[src/rtl/prol16_mem_pkg.sv]
// Shared types and strobe decoding for the PROL16 memory bus responder.
package prol16_mem_pkg;

    // Native PROL16 data width; the model itself is parametrised on top of this.
    localparam int GDATA_WIDTH = 16;

    typedef struct packed {
        logic [GDATA_WIDTH-1:0] addr;
        logic [GDATA_WIDTH-1:0] data;
    } trace_entry_t;

    typedef enum logic [1:0] {
        ACC_IDLE     = 2'd0,
        ACC_READ     = 2'd1,
        ACC_WRITE    = 2'd2,
        ACC_CONFLICT = 2'd3
    } access_kind_t;

    // Classify one sample of the active-low bus strobes.
    function automatic access_kind_t decode_strobes(input logic ce_n,
                                                    input logic oe_n,
                                                    input logic we_n);
        access_kind_t kind;
        kind = ACC_IDLE;
        if (ce_n == 1'b1) begin
            kind = ACC_IDLE;
        end else begin
            case ({oe_n, we_n})
                2'b01:   kind = ACC_READ;
                2'b10:   kind = ACC_WRITE;
                2'b00:   kind = ACC_CONFLICT;
                default: kind = ACC_IDLE;
            endcase
        end
        return kind;
    endfunction

endpackage

[src/rtl/prol16_trace_fifo.sv]
// Synchronous write-trace FIFO; when full, a simultaneous push and pop both succeed.
module prol16_trace_fifo
    import prol16_mem_pkg::*;
#(
    parameter int  DEPTH   = 8,
    parameter type entry_t = trace_entry_t
) (
    input  logic   clk,
    input  logic   rst,
    input  logic   push,
    input  entry_t push_entry,
    input  logic   pop,
    output entry_t head,
    output logic   valid,
    output logic   full
);

    localparam int              PW         = $clog2(DEPTH);
    localparam logic [PW:0]     FULL_COUNT = (PW+1)'(DEPTH);
    localparam logic [PW:0]     CNT_ZERO   = (PW+1)'(0);
    localparam logic [PW:0]     CNT_ONE    = (PW+1)'(1);
    localparam logic [PW-1:0]   PTR_ZERO   = PW'(0);
    localparam logic [PW-1:0]   PTR_ONE    = PW'(1);

    entry_t          store_r [DEPTH];
    logic [PW-1:0]   rd_ptr_r;
    logic [PW-1:0]   wr_ptr_r;
    logic [PW:0]     count_r;
    logic            pop_s;
    logic            push_s;

    assign full  = (count_r == FULL_COUNT);
    assign valid = (count_r != CNT_ZERO);
    assign head  = store_r[rd_ptr_r];

    // Qualify requests: a pop frees a slot, so a full FIFO still accepts a push alongside it.
    always_comb begin
        pop_s  = pop & valid;
        push_s = push & (~full | pop_s);
    end

    // Pointer and occupancy bookkeeping.
    always_ff @(posedge clk) begin
        if (rst) begin
            rd_ptr_r <= PTR_ZERO;
            wr_ptr_r <= PTR_ZERO;
            count_r  <= CNT_ZERO;
        end else begin
            if (push_s) begin
                wr_ptr_r <= wr_ptr_r + PTR_ONE;
            end
            if (pop_s) begin
                rd_ptr_r <= rd_ptr_r + PTR_ONE;
            end
            case ({push_s, pop_s})
                2'b10:   count_r <= count_r + CNT_ONE;
                2'b01:   count_r <= count_r - CNT_ONE;
                default: count_r <= count_r;
            endcase
        end
    end

    // Entry storage; contents need no reset because occupancy gates visibility.
    always_ff @(posedge clk) begin
        if (push_s && !rst) begin
            store_r[wr_ptr_r] <= push_entry;
        end
    end

endmodule

[config.mk]
export PLATFORM = ihp-sg13g2
export DESIGN_NAME = prol16_trace_fifo
export DESIGN_NICKNAME = d
export VERILOG_FILES = /design/src/rtl/prol16_mem_pkg.sv /design/src/rtl/prol16_trace_fifo.sv
export SDC_FILE = /design/constraint.sdc
export NUM_CORES = 1
export LEC_CHECK = 0
export BUFFER_PORTS_ARGS = -buffer_cell sg13g2_buf_2
export CAP_MARGIN = 20
export CORE_UTILIZATION = 39
export CTS_CLUSTER_SIZE = 6
export DETAILED_ROUTE_END_ITERATION = 12
export RECOVER_POWER = 50
export SETUP_SLACK_MARGIN = 0.5
export SYNTH_ARGS = -nofsm -noshare
export SYNTH_HDL_FRONTEND = slang
export SYNTH_SLANG_ARGS = --single-unit
[constraint.sdc]
create_clock -name clk -period 2.1 [get_ports clk]
set_clock_uncertainty 0.05 [all_clocks]
set_input_delay 0.315 -clock clk [delete_from_list [all_inputs] [get_ports clk]]
set_output_delay 0.315 -clock clk [all_outputs]
set_load 0.05 [all_outputs]
==> metrics.md <==
| Metric | Value |
|---|---|
| Status | completed |
| Total leakage power | 2060 nW |
| Startpoint of the worst-slack reg-to-reg timing path | count_r[2] |
| Routability-driven placement congestion ratio | 0.472 |
| Avg WL per Cell | 30.9 µm |
| Hold Path Sink | store_r[5][25] |
| Cell taking the most area after synthesis | sg13g2_dfrbpq_1 |
| Top delay family on crit path | simple AND/OR/NAND/NOR gates |
| Number of global-route vias before repair | 7,664 |
| Deepest clock path buffer count | 3 |
| Count of max-cap constraint violations | 0 |
| Setup crit start kind | register |
| Total overflow reported by the global router | 0 |
| Initial antenna violation count | 0 |
| WS Path Type | register to register |
| Final cell utilization of the core | 0.486 |
| Insertion delay of the later-clocked pin in the worst-skew pair | 0.31 ns |
| Worst max-slew margin expressed relative to the limit | 0.859 |
| Worst-case register-to-register setup slack | 0.36 ns |
| Full die area | 76,500 µm² |
| Pwr per Cell Area | 578 nW/µm² |
| Average via count per standard cell | 5.71 |
| Register bit count reported by yosys | 269 |
| Area occupied by multi-input gates | 8420 µm² |
| Setup repair after global routing missed its margin | true |
| # rows | 63 |
| First-pass GRT wire length | 56.0 mm |
| Number of DRC violations after detailed routing | 0 |
| Post-layout min period | 1.74 ns |
| Post-synthesis sequential area ratio | 0.579 |
| Global Route Usage Sum | 0.0629 |
| Post-route clock period utilization | 0.830 |
| Highest-count cells in the layout ignoring fill and taps | 279 x sg13g2_mux2_1, 269 x sg13g2_tiehi, 266 x sg13g2_dfrbpq_1 |
| Count of boundary I/O pins | 70 |
| Number of nets with antenna violations after detailed routing | 0 |
| Register area | 13,200 µm² |
| Yosys warning count | 1 |
| Share of cells above drive strength 1 | 0.153 |
| Required @ worst endpoint | 2.24 ns |
| DRC violation total after the first TritonRoute iteration | 183 |
| Aggregate routed wire length | 36.5 mm |
| Effective utilization at floorplan | 0.397 |
| FF-to-FF End | store_r[0][23] |
| Max stage delay cell, worst path | sg13g2_nand2_1 |
| Depth of the most critical reg-to-reg path | 6 |
| Crit path arrival time | 1.88 ns |
| Maximum number of pins on one net before global-route repair | 9 |
| CTS tree | done |
| Slowest stage delay, CP | 0.27 ns |
| Setup_tns | 0 ns |
| Max IR drop VDD | 7.37 mV |
| Cell variety after synth | 37 |
| Final number of hold-violating endpoints | 0 |
| H-Tree Level Count | 3 |
| Post-placement cell area | 24,900 µm² |
| Gate count after technology mapping | 788 |
| Top fanout value on the critical path | 7 |
| Floorplan die height | 277 µm |
| Placed wire-length estimate after detailed placement | 26.4 mm |
| Number of vias after detailed routing | 6,759 |
| Buffers plus inverters on the worst setup path | 2 |
| Maximum achievable frequency | 574 MHz |
| Clock buffer count from CTS | 54 |
| Avg Inst Size Synth | 28.9 µm² |
| HP Class | input port to register |
| Signed area change from the synthesized netlist to the final layout | 22.6% |
| Dominant synthesized flop cell | sg13g2_dfrbpq_1 |
| Main area contributors after synthesis | sg13g2_dfrbpq_1 58%, sg13g2_mux2_1 23%, sg13g2_mux4_1 11% |
| Fillers | 3,064 |
| Inserted tap cell count | 0 |
| Die X | 277 µm |
| Critical Path End Type | register |
| Total setup violations reported at the end of the flow | 0 |
| Synth top area share | 0.579 |
| Input/output buffers | 69 |
| Max-fanout violation count | 0 |
| Number of antenna cells inserted | 0 |
| Worst hold path depth | 2 |
| Worst Min Path Start | push_entry[25] |
| Final non-filler cell area | 27,900 µm² |
| Iteration count of the initial detailed-routing pass | 4 |
| Max Transition Viols Final | 0 |
| Core area | 57,400 µm² |
| Root buffer selected by CTS | sg13g2_buf_8 |
| CTS Sinks | 269 |
| Slew at the pin closest to its max-slew limit | 0.354 ns |
| Clock transition at the register clock pins on the worst setup and hold paths after CTS | 0.02 ns |
| Most common library cell in the layout ignoring fill and taps | sg13g2_mux2_1 |
| CP Cell Sequence | nor3_1, a21oi_1, nand2_1, buf_1, buf_2, mux2_1 |
| Area of the mapped netlist | 22,800 µm² |
| Layout Nets | 1,218 |
-- kinds of logic after synthesis --
| logic type | synth area share |
|---|---|
| other | 0.000319 |
| and+or+nand+nor | 0.0216 |
| buffers and inverters | 0.0497 |
| DFF | 0.579 |
| xor gates and xnor gates | 0.00319 |
| muxes | 0.339 |
| AOI/OAI and AO/OA | 0.00669 |
-- metal layers --
metal | wire length (µm) | up-vias | global-route usage
Metal2 | 19500 | 3058 | 0.147
Metal3 | 17000 | 14 | 0.108
Metal1 | - | 3687 | -
Metal5 | 0 | - | 0
Metal4 | 58 | 0 | 0
-- timing repair --
item	in CTS	in global routing
endpoints found under the setup margin	74	147
hold buffers	0	0
pin swaps	1	2
setup buffers	6	8
resized for setup	100	12
-- area by class of cell --
type                       count  share of cell area
sequential                   269               0.473
multi-input combinational    424               0.302
clock buffer                  57              0.0857
tie                          269              0.0700
timing repair buffer         159              0.0689
inverter                       5            0.000976
clock inverter                 1            0.000195
-- cell usage after synthesis (3+ instances only) --
cell type / number
sg13g2_nand2b_1: 4
sg13g2_nor2_1: 11
sg13g2_o21ai_1: 7
sg13g2_buf_1: 46
sg13g2_nand2_1: 5
sg13g2_inv_1: 5
sg13g2_nand4_1: 4
sg13g2_buf_8: 24
sg13g2_nor3_1: 4
sg13g2_mux4_1: 64
sg13g2_dfrbpq_1: 269
sg13g2_buf_2: 13
sg13g2_buf_4: 6
sg13g2_mux2_2: 4
sg13g2_mux2_1: 287
sg13g2_a21oi_1: 4
sg13g2_nor2b_1: 5
sg13g2_xor2_1: 3
-- where the power goes --
group	internal [mW]	switching, mW	total (mW)
clock	3.61	1.62	5.24
sequential	8.00	0.281	8.28
combinational	1.40	1.21	2.61
total	13.0	3.11	16.1
-- worst max-delay path by stage --
stage	from	endpoint	slack, ns	cells past startpoint
CTS	register	head[24]	0.40	5
finish	count_r[2]	store_r[0][23]	0.36	6
global placement	push	store_r[1][23]	0.34	5
floorplan	register	head[0]	0.68	4
detailed placement	pop	store_r[1][19]	0.36	6
global route	count_r[2]	store_r[0][28]	0.21	6
-- registers in the layout, summed over array words and instances (netlist names), named ones only --
register / count
count_r: 4
rd_ptr_r: 3
store_r: 256
wr_ptr_r: 3
-- metrics by stage --
step	hold slack (ns)	setup slack [ns]	cells	power, mW
5_1_grt	0.173	0.212	1184	16.7
6_report	0.204	0.357	1184	16.1
4_1_cts	0.177	0.404	1176	16.2
2_1_floorplan	0.249	0.679	1056	10.1
3_5_place_dp	0.259	0.359	1112	10.7
3_3_place_gp	0.258	0.341	1112	10.7
(Power assumes the default switching activity.)
